`config.mk`:
```
export PLATFORM = asap7
export DESIGN_NAME = down_counter_sync
export DESIGN_NICKNAME = d
export VERILOG_FILES = /design/src/rtl/down_counter_sync.sv
export SDC_FILE = /design/constraint.sdc
export NUM_CORES = 1
export LEC_CHECK = 0
export BUFFER_PORTS_ARGS = -buffer_cell BUFx4_ASAP7_75t_R
export CAP_MARGIN = 20
export CORE_AREA = 1 1 5.1 5.3
export CORNER = TC
export DETAILED_ROUTE_END_ITERATION = 7
export DIE_AREA = 0 0 6.1 6.3
export PLACE_DENSITY = 0.56
export SLEW_MARGIN = 15
export SYNTH_ARGS = -nofsm -noshare
export SYNTH_HDL_FRONTEND = slang
export SYNTH_SLANG_ARGS = --single-unit
```
`constraint.sdc`:
```
# times in ps, capacitances in fF
create_clock -name clk -period 350 [get_ports clk]
set_input_delay 70 -clock clk [delete_from_list [all_inputs] [get_ports clk]]
set_output_delay 70 -clock clk [all_outputs]
set_load 1 [all_outputs]
```
`src/rtl/down_counter_sync.sv`:
```
// -----------------------------------------------------------------------------
// down_counter_sync
//   Synchronous binary down counter with count enable, parallel load, a
//   one-shot stop-at-zero mode and a combinational borrow (terminal count)
//   output for cascading. Used as a timer/delay block.
//
// Parameters
//   WIDTH     counter width in bits (>= 2), default 3
//
// Ports
//   clk       in   1      rising-edge clock
//   reset     in   1      asynchronous, active-high reset
//   en        in   1      count enable
//   load      in   1      parallel load strobe (wins over en)
//   load_val  in   WIDTH  value loaded into Q when load=1
//   oneshot   in   1      1: stop at zero and enter HOLD; 0: wrap around
//   Q         out  WIDTH  registered count value
//   tc        out  1      borrow: en & (Q==0) & COUNT, combinational
//   done      out  1      registered, high while in HOLD
//
// Build option
//   DOWN_CNT_RELOAD_EN  when defined, every load also captures load_val into
//                       an internal reload register, and a free-running wrap
//                       from zero reloads that value (modulus load_val+1).
//                       When undefined, a wrap always goes to all-ones
//                       (modulus 2^WIDTH). Port list is the same in both builds.
// -----------------------------------------------------------------------------
module down_counter_sync #(
  parameter int WIDTH = 3
) (
  input  logic             clk,
  input  logic             reset,
  input  logic             en,
  input  logic             load,
  input  logic [WIDTH-1:0] load_val,
  input  logic             oneshot,
  output logic [WIDTH-1:0] Q,
  output logic             tc,
  output logic             done
);

  typedef enum logic {
    COUNT = 1'b0,
    HOLD  = 1'b1
  } state_t;

  localparam logic [WIDTH-1:0] ONE      = WIDTH'(1);
  localparam logic [WIDTH-1:0] ALL_ONES = {WIDTH{1'b1}};

  state_t           state_reg, state_next;
  logic [WIDTH-1:0] count_reg, count_next;
  logic             done_reg, done_next;
  logic [WIDTH-1:0] wrap_val;
  logic             count_is_zero;

  assign count_is_zero = (count_reg == '0);

`ifdef DOWN_CNT_RELOAD_EN
  // Reload value for free-running wraps. It resets to all-ones so that,
  // until the first load, this build wraps exactly like the plain build.
  logic [WIDTH-1:0] reload_reg;

  always_ff @(posedge clk or posedge reset) begin
    if (reset) begin
      reload_reg <= ALL_ONES;
    end else if (load) begin
      reload_reg <= load_val;
    end
  end

  assign wrap_val = reload_reg;
`else
  assign wrap_val = ALL_ONES;
`endif

  // State, count and done registers.
  always_ff @(posedge clk or posedge reset) begin
    if (reset) begin
      state_reg <= COUNT;
      count_reg <= ALL_ONES;
      done_reg  <= 1'b0;
    end else begin
      state_reg <= state_next;
      count_reg <= count_next;
      done_reg  <= done_next;
    end
  end

  // Next-state logic. Load overrides everything, including HOLD.
  always_comb begin
    state_next = state_reg;
    count_next = count_reg;
    done_next  = done_reg;

    if (load) begin
      state_next = COUNT;
      count_next = load_val;
      done_next  = 1'b0;
    end else begin
      case (state_reg)
        COUNT: begin
          if (en) begin
            if (!count_is_zero) begin
              count_next = count_reg - ONE;
            end else if (oneshot) begin
              // Stop at zero: Q stays 0, done rises with the state change.
              state_next = HOLD;
              done_next  = 1'b1;
            end else begin
              count_next = wrap_val;
            end
          end
        end
        HOLD: begin
          // Sticky until load or reset; en and oneshot have no effect here.
          count_next = '0;
          done_next  = 1'b1;
        end
        default: begin
          state_next = COUNT;
        end
      endcase
    end
  end

  assign Q    = count_reg;
  assign done = done_reg;
  // Borrow is combinational so a cascaded stage can count on the same edge
  // that this stage wraps.
  assign tc   = en & count_is_zero & (state_reg == COUNT);

endmodule

```
==> results of run 1 <==
## kinds of logic (layout without fill, tap and decap cells)
logic type | after synthesis | in the layout | synth area share (%)
buf+inv | 8 | 24 | 9.756
flops | 5 | 5 | 45.30
other cells | 1 | 5 | 1.045
compound gates | 7 | 7 | 19.16
simple gates | 11 | 11 | 24.74
## worst paths after layout
| path | from | endpoint | cells past startpoint |
|---|---|---|---|
| min in group clk | load | done | 2 |
| max in group asynchronous | reset | Q[0] | 2 |
| hold / removal | reset | state_reg | 2 |
| setup reg to reg | Q[1] | done | 3 |
| hold reg to reg | done | done | 1 |
| setup / recovery | Q[1] | tc | 2 |
## stage by stage
| step | setup WS [ps] | instances | hold WS (ps) |
|---|---|---|---|
| finish | 87.13 | 82 | 50.96 |
| global route | 81.09 | 82 | 50.06 |
| CTS | 86.38 | 82 | 50.86 |
| detailed placement | 118.7 | 78 | 58.46 |
| global placement | 118.8 | 78 | 58.53 |
| floorplan | 152.5 | 36 | 55.74 |
## report_power, final
group	total (W)	internal (W)	leakage, nW	switching (W)
combinational	0.0000138	0.00000812	3.25	0.00000571
sequential	0.0000172	0.0000144	0.812	0.00000275
clock	0.0000178	0.0000114	0.273	0.00000637
total	0.0000488	0.0000340	4.34	0.0000148
## layout by cell type, fill, tap and decap left out, drive strengths merged
master	instances
BUF	16
INV	8
DFFASRHQN	5
TIEHI	5
NOR2	3
AND3	2
AO32	2
AND5	2
AOI21	2
OR2	2
AO21	1
OR4	1
NAND2	1
OAI21	1
AO22	1
## per-layer routing
metal | up-vias | wire length [µm]
M7 | - | 0
M6 | 0 | 0
M5 | 0 | 6
M4 | 8 | 6
M3 | 21 | 35
M2 | 179 | 31
M1 | 143 | -
## cell type report
cell class	instances	area [µm²]
Multi-Input combinational cell	18	1.837
Tie cell	5	0.2187
Timing Repair Buffer	12	1.225
Sequential cell	5	1.895
Tap cell	30	0.8748
Clock buffer	4	0.2916
Fill cell	87	9.652
Inverter	8	0.4082
==> flow_summary.yaml, run 1 <==
outcome:
  status: "complete, no violations"
flow_run:
  cap_violations: 0
routing:
  routedWlPerCell_um: 0.9756
  drt_iter0_drc: 17
  ant_nets: 0
  viasPerCell: 4.280
  dr.pass1.iters: 3
  dr_total_vias: 351
  drcViolationCount: 0
  drt-total-wl_um: 80
cells_and_area:
  antenna_cells: 0
  fin_area_um2: 6.751
  drive_gt1_share_pct: 38.46
  utilization_pct: 41.16
  nNetsFinal: 61
  largest_reg_flops: 3
  syn_to_final_growth_pct: 61.34
yosys:
  synth.top_cells.by_count: "6 x INVx1, 5 x DFFASRHQNx1, 3 x NOR2x1"
  yosysTopAreaCellShare_pct: 45.30
  synthCells: 32
  ys_seq_area_share_pct: 45.30
  yosys.area.top_type: "DFFASRHQNx1"
  syn_area_um2: 4.184
  synth_cell_type_count: 16
  yosysWarnings: 1
  ys_ff_latch: 5
  syn_area_per_cell_um2: 0.1308
  yosysMostFrequentCell: "INVx1"
  netlist_top_cells_area: "DFFASRHQNx1 45%, INVx1 6.3%, NOR2x1 6.3%, AND5x1 5.6%, AO32x1 5.6%"
  synth_ff_type: "DFFASRHQNx1"
  ys_async_sr_fraction_pct: 100.0
die:
  fp.coreArea_um2: 16.40
  num_rows: 15
  die_w_um: 6.100
  die_area_um2: 38.43
  ioPinCount: 13
  die_h_um: 6.300
  start_util_pct: 25.51
global_route:
  grt_max_degree: 8
  grt_usage_pct: 2.909
  use_m3_pct: 4.882
  grt_pass1_wl_um: 133
  grt.busiest_layer: "M2"
  grtUsagem4_pct: 1.606
  grt_pass1_vias: 350
  grt-ovfl-total: 0
  grtUsagem2_pct: 5.475
critical_path:
  path_buf_inv: 1
  worstPathMaxFanout: 7
  crit_path_end_kind: "output pin"
  cp_slowest_cell: "DFFASRHQNx1"
  critPathArrivalTime_ps: 193
  r2r_setup_slack_ps: 164
  cp.required_ps: 280
  max_stage_delay_ps: 84
  path_cells: "AND5x1, BUFx4"
  path_delay_family: "flip-flops"
  worstSetupPathType: "flip-flop to output pin"
  start_kind: "flip-flop"
timing:
  rsz0062_at_grt: "no"
  slew_headroom_pct: 77.47
  fmax_mhz: 3804
  period_share_pct: 75.10
  layout_min_cycle_time_ps: 262.9
  clock_skew_ps: 1.613
  setup_viol: 0
  worstMarginPinSlew_ps: 72.09
  tns_ps: 0
  drv_slew: 0
  hold_viol: 0
power_and_ir_drop:
  power_density_mw_per_mm2: 7229
  total_power_w: 0.00004880
  leakagePower_nw: 4.338
  max-vdd-ir-drop_mv: 1.203
cts:
  insertion_delay_ps: 35
  clkTransAtPathRegs_ps: 12
  holdBufCountCts: 0
  htreeDepth: 1
  clkSinkCount: 5
  cts_buffers: 3
  root_buffer: "BUFx2"
  post-cts-setup-buffers: 0
  cts_tree: "done"
  cts_resized: 0
  cts_buffer_depth: 2
placement:
  dpl_cell_area_um2: 6.459
  dp.final_hpwl_um: 69.80
  io_buffers: 12
  globalplace.congestion: 0.4573
hold_path:
  hp-class: "input pin to async pin"
No activity file was read; power rests on OpenSTA's default activity.
==> inputs of run 2 (changes only) <==
- PLACE_DENSITY: 0.56 -> 0.57
- clock period: 350 -> 220 ps (I/O delays scaled with it)
==> run 2 against run 1 <==
  * Clock skew hardly changed
  * Highest routed layer unchanged
  * Via count is 6.8% higher
  * Critical endpoint unchanged
  * First-iteration DRC count is 5.9% lower
  * Clock power is 62% higher
  * Non-clock buffer count is 5 higher
  * Wire length is 10% higher
==> flow_summary.yaml, run 2 (same netlist as run 1, synthesis figures left out) <==
cts:
  cts_buffer_depth: 2
  root_buffer: "BUFx2"
  htreeDepth: 1
  clkTransAtPathRegs_ps: 12
  clkSinkCount: 5
  cts_tree: "done"
  cts_buffers: 3
  insertion_delay_ps: 35
routing:
  drcViolationCount: 0
  dr.pass1.iters: 2
  viasPerCell: 4.310
  m4WireLength_um: 10
  drt-total-wl_um: 88
  routedWlPerCell_um: 1.011
  ant_nets: 0
  drt_iter0_drc: 16
  dr_total_vias: 375
  wl_m2_um: 33
  wl_m3_um: 37
cells_and_area:
  nNetsFinal: 66
  most-common-layout-cells: "11 x BUFx4, 6 x INVx1, 5 x DFFASRHQNx1, 5 x TIEHIx1, 5 x BUFx3"
  seq_area_um2: 1.895
  drive_gt1_share_pct: 43.86
  largest_reg_flops: 3
  multiInputGateArea_um2: 1.837
  final_common_cell: "BUFx4"
  syn_to_final_growth_pct: 72.14
  antenna_cells: 0
  nFillCells: 91
  fin_cells: 87
placement:
  dp.final_hpwl_um: 74.20
  io_buffers: 12
  dp.cells: 79
  dp_slack_ps: 28.23
  globalplace.congestion: 0.4573
timing:
  clock_skew_ps: 1.568
  slew_headroom_pct: 83.67
  worstMarginPinSlew_ps: 52.25
  rsz0062_at_grt: "yes"
  hold_viol: 0
  layout_min_cycle_time_ps: 214.3
  timing.final.ws_setup_ps: 5.706
  setup_viol: 0
  drv_slew: 0
  whs_ps: 24.92
  period_share_pct: 97.41
  fmax_mhz: 4666
die:
  die_h_um: 6.300
  die_w_um: 6.100
  fp.coreArea_um2: 16.40
  num_rows: 15
  start_util_pct: 25.51
  die_area_um2: 38.43
  ioPinCount: 13
global_route:
  grt_max_degree: 7
  grt_pass1_wl_um: 154
  grt_pass1_vias: 381
  grt-ovfl-total: 0
  grt_usage_pct: 3.216
power_and_ir_drop:
  max-vdd-ir-drop_mv: 3.071
  power_density_mw_per_mm2: 11530
  total_power_w: 0.00008305
  leakagePower_nw: 4.905
critical_path:
  r2r_cells: 4
  worstPathMaxFanout: 5
  crit_path_end_kind: "output pin"
  worstSetupPathType: "flip-flop to output pin"
  path_cells: "AND5x1, BUFx4f"
  cp_slowest_cell: "DFFASRHQNx1"
  start_kind: "flip-flop"
  max_stage_delay_ps: 69
  cp.required_ps: 176
  critPathArrivalTime_ps: 170
flow_run:
  cap_violations: 0
hold_path:
  hp-class: "input pin to async pin"
outcome:
  status: "complete, no violations"
-- run 2: power by group --
group | internal (W) | switching, W | leakage (nW)
logic | 0.0000168 | 0.0000123 | 3.82
clock network | 0.0000182 | 0.0000106 | 0.273
registers | 0.0000229 | 0.00000228 | 0.812
total | 0.0000579 | 0.0000252 | 4.91
-- run 2: final timing paths --
kind | startpoint | end | slack [ps]
setup / recovery | Q[1] | tc | 6
hold / removal | reset | done | 25
setup reg to reg | Q[1] | Q[2] | 36
hold reg to reg | done | done | 59
max in group asynchronous | reset | Q[2] | 161
min in group clk | load | done | 29
-- run 2: area by class of cell --
type	instances	share of cell area (%)
inverter	8	5.668
tap	30	12.15
clock buffer	4	4.049
timing repair buffer	17	23.28
tie	5	3.036
sequential	5	26.32
multi-input combinational	18	25.51
-- run 2: per-layer routing --
metal	share of wire, %	GRT usage, %
M7	0	0
M6	0	0
M5	6.8	2.067
M4	11	1.720
M3	42	5.207
M2	38	7.106
-- run 2: worst max-delay path, delay by kind of cell (launching register included) --
family / cells / cell delay (ps)
AND/OR/NAND/NOR: 1 / 46
flip-flops: 1 / 69
buffers and inverters: 1 / 19
-- run 2: through the flow --
| stage | setup TNS [ps] | util [%] | area, µm² |
|---|---|---|---|
| 2_1_floorplan | 0 | - | 4.359 |
| 3_3_place_gp | 0 | 39.91 | 6.546 |
| 3_5_place_dp | 0 | 39.91 | 6.546 |
| 4_1_cts | 0 | 43.82 | 7.188 |
| 5_1_grt | -0.3210 | 43.91 | 7.203 |
| 6_report | 0 | 43.91 | 7.203 |
-- run 2: timing repair --
action	CTS	global route
hold buffers	0	0
endpoints found under the setup margin	1	1
hold endpoints to repair	0	0
setup buffers	4	0
gates resized for setup	0	1
pin swaps	0	1
==> inputs of run 3 (changes only) <==
- GPL_TIMING_DRIVEN: unset -> 0
==> run 3 against run 2 <==
  * Utilization decreased by 0.62 points
  * Critical path type unchanged
  * Sequential share of layout area increased by 0.38 points
  * Critical endpoint unchanged
  * Largest power group is now clock
  * Flip-flop and latch count unchanged
  * Total power decreased by 1.2%
  * Global-route usage decreased by 0.095 points
==> flow_summary.yaml, run 3 (same netlist as run 1, synthesis figures left out) <==
outcome:
  status: "complete, no violations"
cts:
  clkTransAtPathRegs_ps: 12
  cts_buffers: 3
  cts_tree: "done"
  root_buffer: "BUFx2"
  htreeDepth: 1
  cts_buffer_depth: 2
  holdBufCountCts: 0
  clkSinkCount: 5
  insertion_delay_ps: 35
cells_and_area:
  nFillCells: 106
  drive_gt1_share_pct: 42.86
  largest_reg_flops: 3
  nNetsFinal: 65
  multiInputGateArea_um2: 1.837
  fin_area_um2: 7.100
  most-common-layout-cells: "12 x BUFx4, 6 x INVx1, 5 x DFFASRHQNx1, 5 x TIEHIx1"
  antenna_cells: 0
  syn_to_final_growth_pct: 69.71
  seq_area_um2: 1.895
  final_common_cell: "BUFx4"
power_and_ir_drop:
  p_switching_w: 0.00002498
  p_int_w: 0.00005708
  leakagePower_nw: 4.768
  pwr-share-comb_pct: 35.0
  clkPwrFrac_pct: 35.2
  pwr-share-seq_pct: 29.8
  max-vdd-ir-drop_mv: 3.012
  power_density_mw_per_mm2: 11560
  switching_share_pct: 30.44
routing:
  routedWlPerCell_um: 0.9884
  ant_nets: 0
  dr.pass1.iters: 2
  viasPerCell: 4.360
  drt-total-wl_um: 85
  dr_total_vias: 375
  drcViolationCount: 0
  drt_iter0_drc: 3
global_route:
  grt_usage_pct: 3.121
  grt_pass1_vias: 344
  grt_pass1_wl_um: 145
  grt_max_degree: 7
  grt-ovfl-total: 0
placement:
  io_buffers: 12
  dp_slack_ps: 20.11
  globalplace.congestion: 0.4573
  dp.final_hpwl_um: 68.20
  dpl_cell_area_um2: 6.459
timing:
  timing.final.ws_setup_ps: 14.09
  layout_min_cycle_time_ps: 205.9
  clock_skew_ps: 1.463
  hold_viol: 0
  fmax_mhz: 4857
  setup_viol: 0
  worstMarginPinSlew_ps: 51.36
  tns_ps: 0
  rsz0062_at_grt: "no"
  period_share_pct: 93.59
  drv_slew: 0
  slew_headroom_pct: 83.95
die:
  ioPinCount: 13
  fp.coreArea_um2: 16.40
  die_w_um: 6.100
  num_rows: 15
  die_h_um: 6.300
  die_area_um2: 38.43
  start_util_pct: 25.51
critical_path:
  critPathArrivalTime_ps: 162
  path_buf_inv: 1
  path_delay_family: "flip-flops"
  cp.required_ps: 176
  worstSetupPathType: "flip-flop to output pin"
  crit_path_end_kind: "output pin"
  cp_slowest_cell: "DFFASRHQNx1"
  worstPathMaxFanout: 2
  start_kind: "flip-flop"
  max_stage_delay_ps: 59
  path_cells: "AND5x1, BUFx4"
flow_run:
  cap_violations: 0
hold_path:
  hp-class: "input pin to async pin"
[run 3: changes by cell type in the layout (fill, tap and decap cells not counted)]
cell    before  now
BUFx3        5    4
BUFx4       11   12
BUFx4f       1    0
[run 3: repair_timing]
| item | 4_1_cts | 5_1_grt |
|---|---|---|
| setup buffers | 2 | 2 |
| resized for setup | 0 | 0 |
| setup endpoints to repair | 1 | 1 |
| gates cloned | 0 | 0 |
[run 3: stage by stage]
step                utilization (%)  hold WS [ps]   power [W]  instances
detailed placement            39.38         58.41  0.00004989         78
global route                  43.29         23.52  0.00008546         86
global placement              39.38         57.51  0.00004993         78
floorplan                         -         35.34  0.00003923         36
finish                        43.29         24.60  0.00008206         86
CTS                           42.22         24.18  0.00008074         84
[run 3: worst reg2reg max path: stages, from the launching register on]
cell and delay, ps:
DFFASRHQNx1 58, BUFx3 23, BUFx3 17, AND5x1 37, NOR2x1 17, AOI21x1 15
[run 3: power groups by stage]
stage	combinational (W)	clock (W)	sequential (W)
finish	0.0000287	0.0000289	0.0000245
global route	0.0000302	0.0000306	0.0000247
CTS	0.0000264	0.0000293	0.0000251
detailed placement	0.0000221	0	0.0000278
global placement	0.0000221	0	0.0000278
floorplan	0.0000120	0	0.0000272
[run 3: metal layers]
metal	GRT usage [%]	up-vias	share of wire [%]	wire length, µm
M1	-	151	-	-
M2	6.914	198	38	32
M3	4.638	21	41	35
M4	2.523	5	14	12
M5	1.741	0	4.7	4
M6	0	0	0	0
M7	0	-	0	0
[run 3: area by class of cell]
| class | count | area share (%) |
|---|---|---|
| Timing Repair Buffer | 16 | 22.18 |
| Tie cell | 5 | 3.080 |
| Inverter | 8 | 5.749 |
| Multi-Input combinational cell | 18 | 25.87 |
| Clock buffer | 4 | 4.107 |
| Tap cell | 30 | 12.32 |
| Sequential cell | 5 | 26.69 |
[run 3: final timing paths]
path / from / end / slack, ps / cells after the start
worst max register to register: Q[2] / done / 34 / 5
max in group asynchronous: reset / Q[0] / 162 / 2
worst min-delay path: reset / done / 25 / 2
min in group clk: load / done / 28 / 2
worst max-delay path: Q[1] / tc / 14 / 2
worst min register to register: done / done / 58 / 1
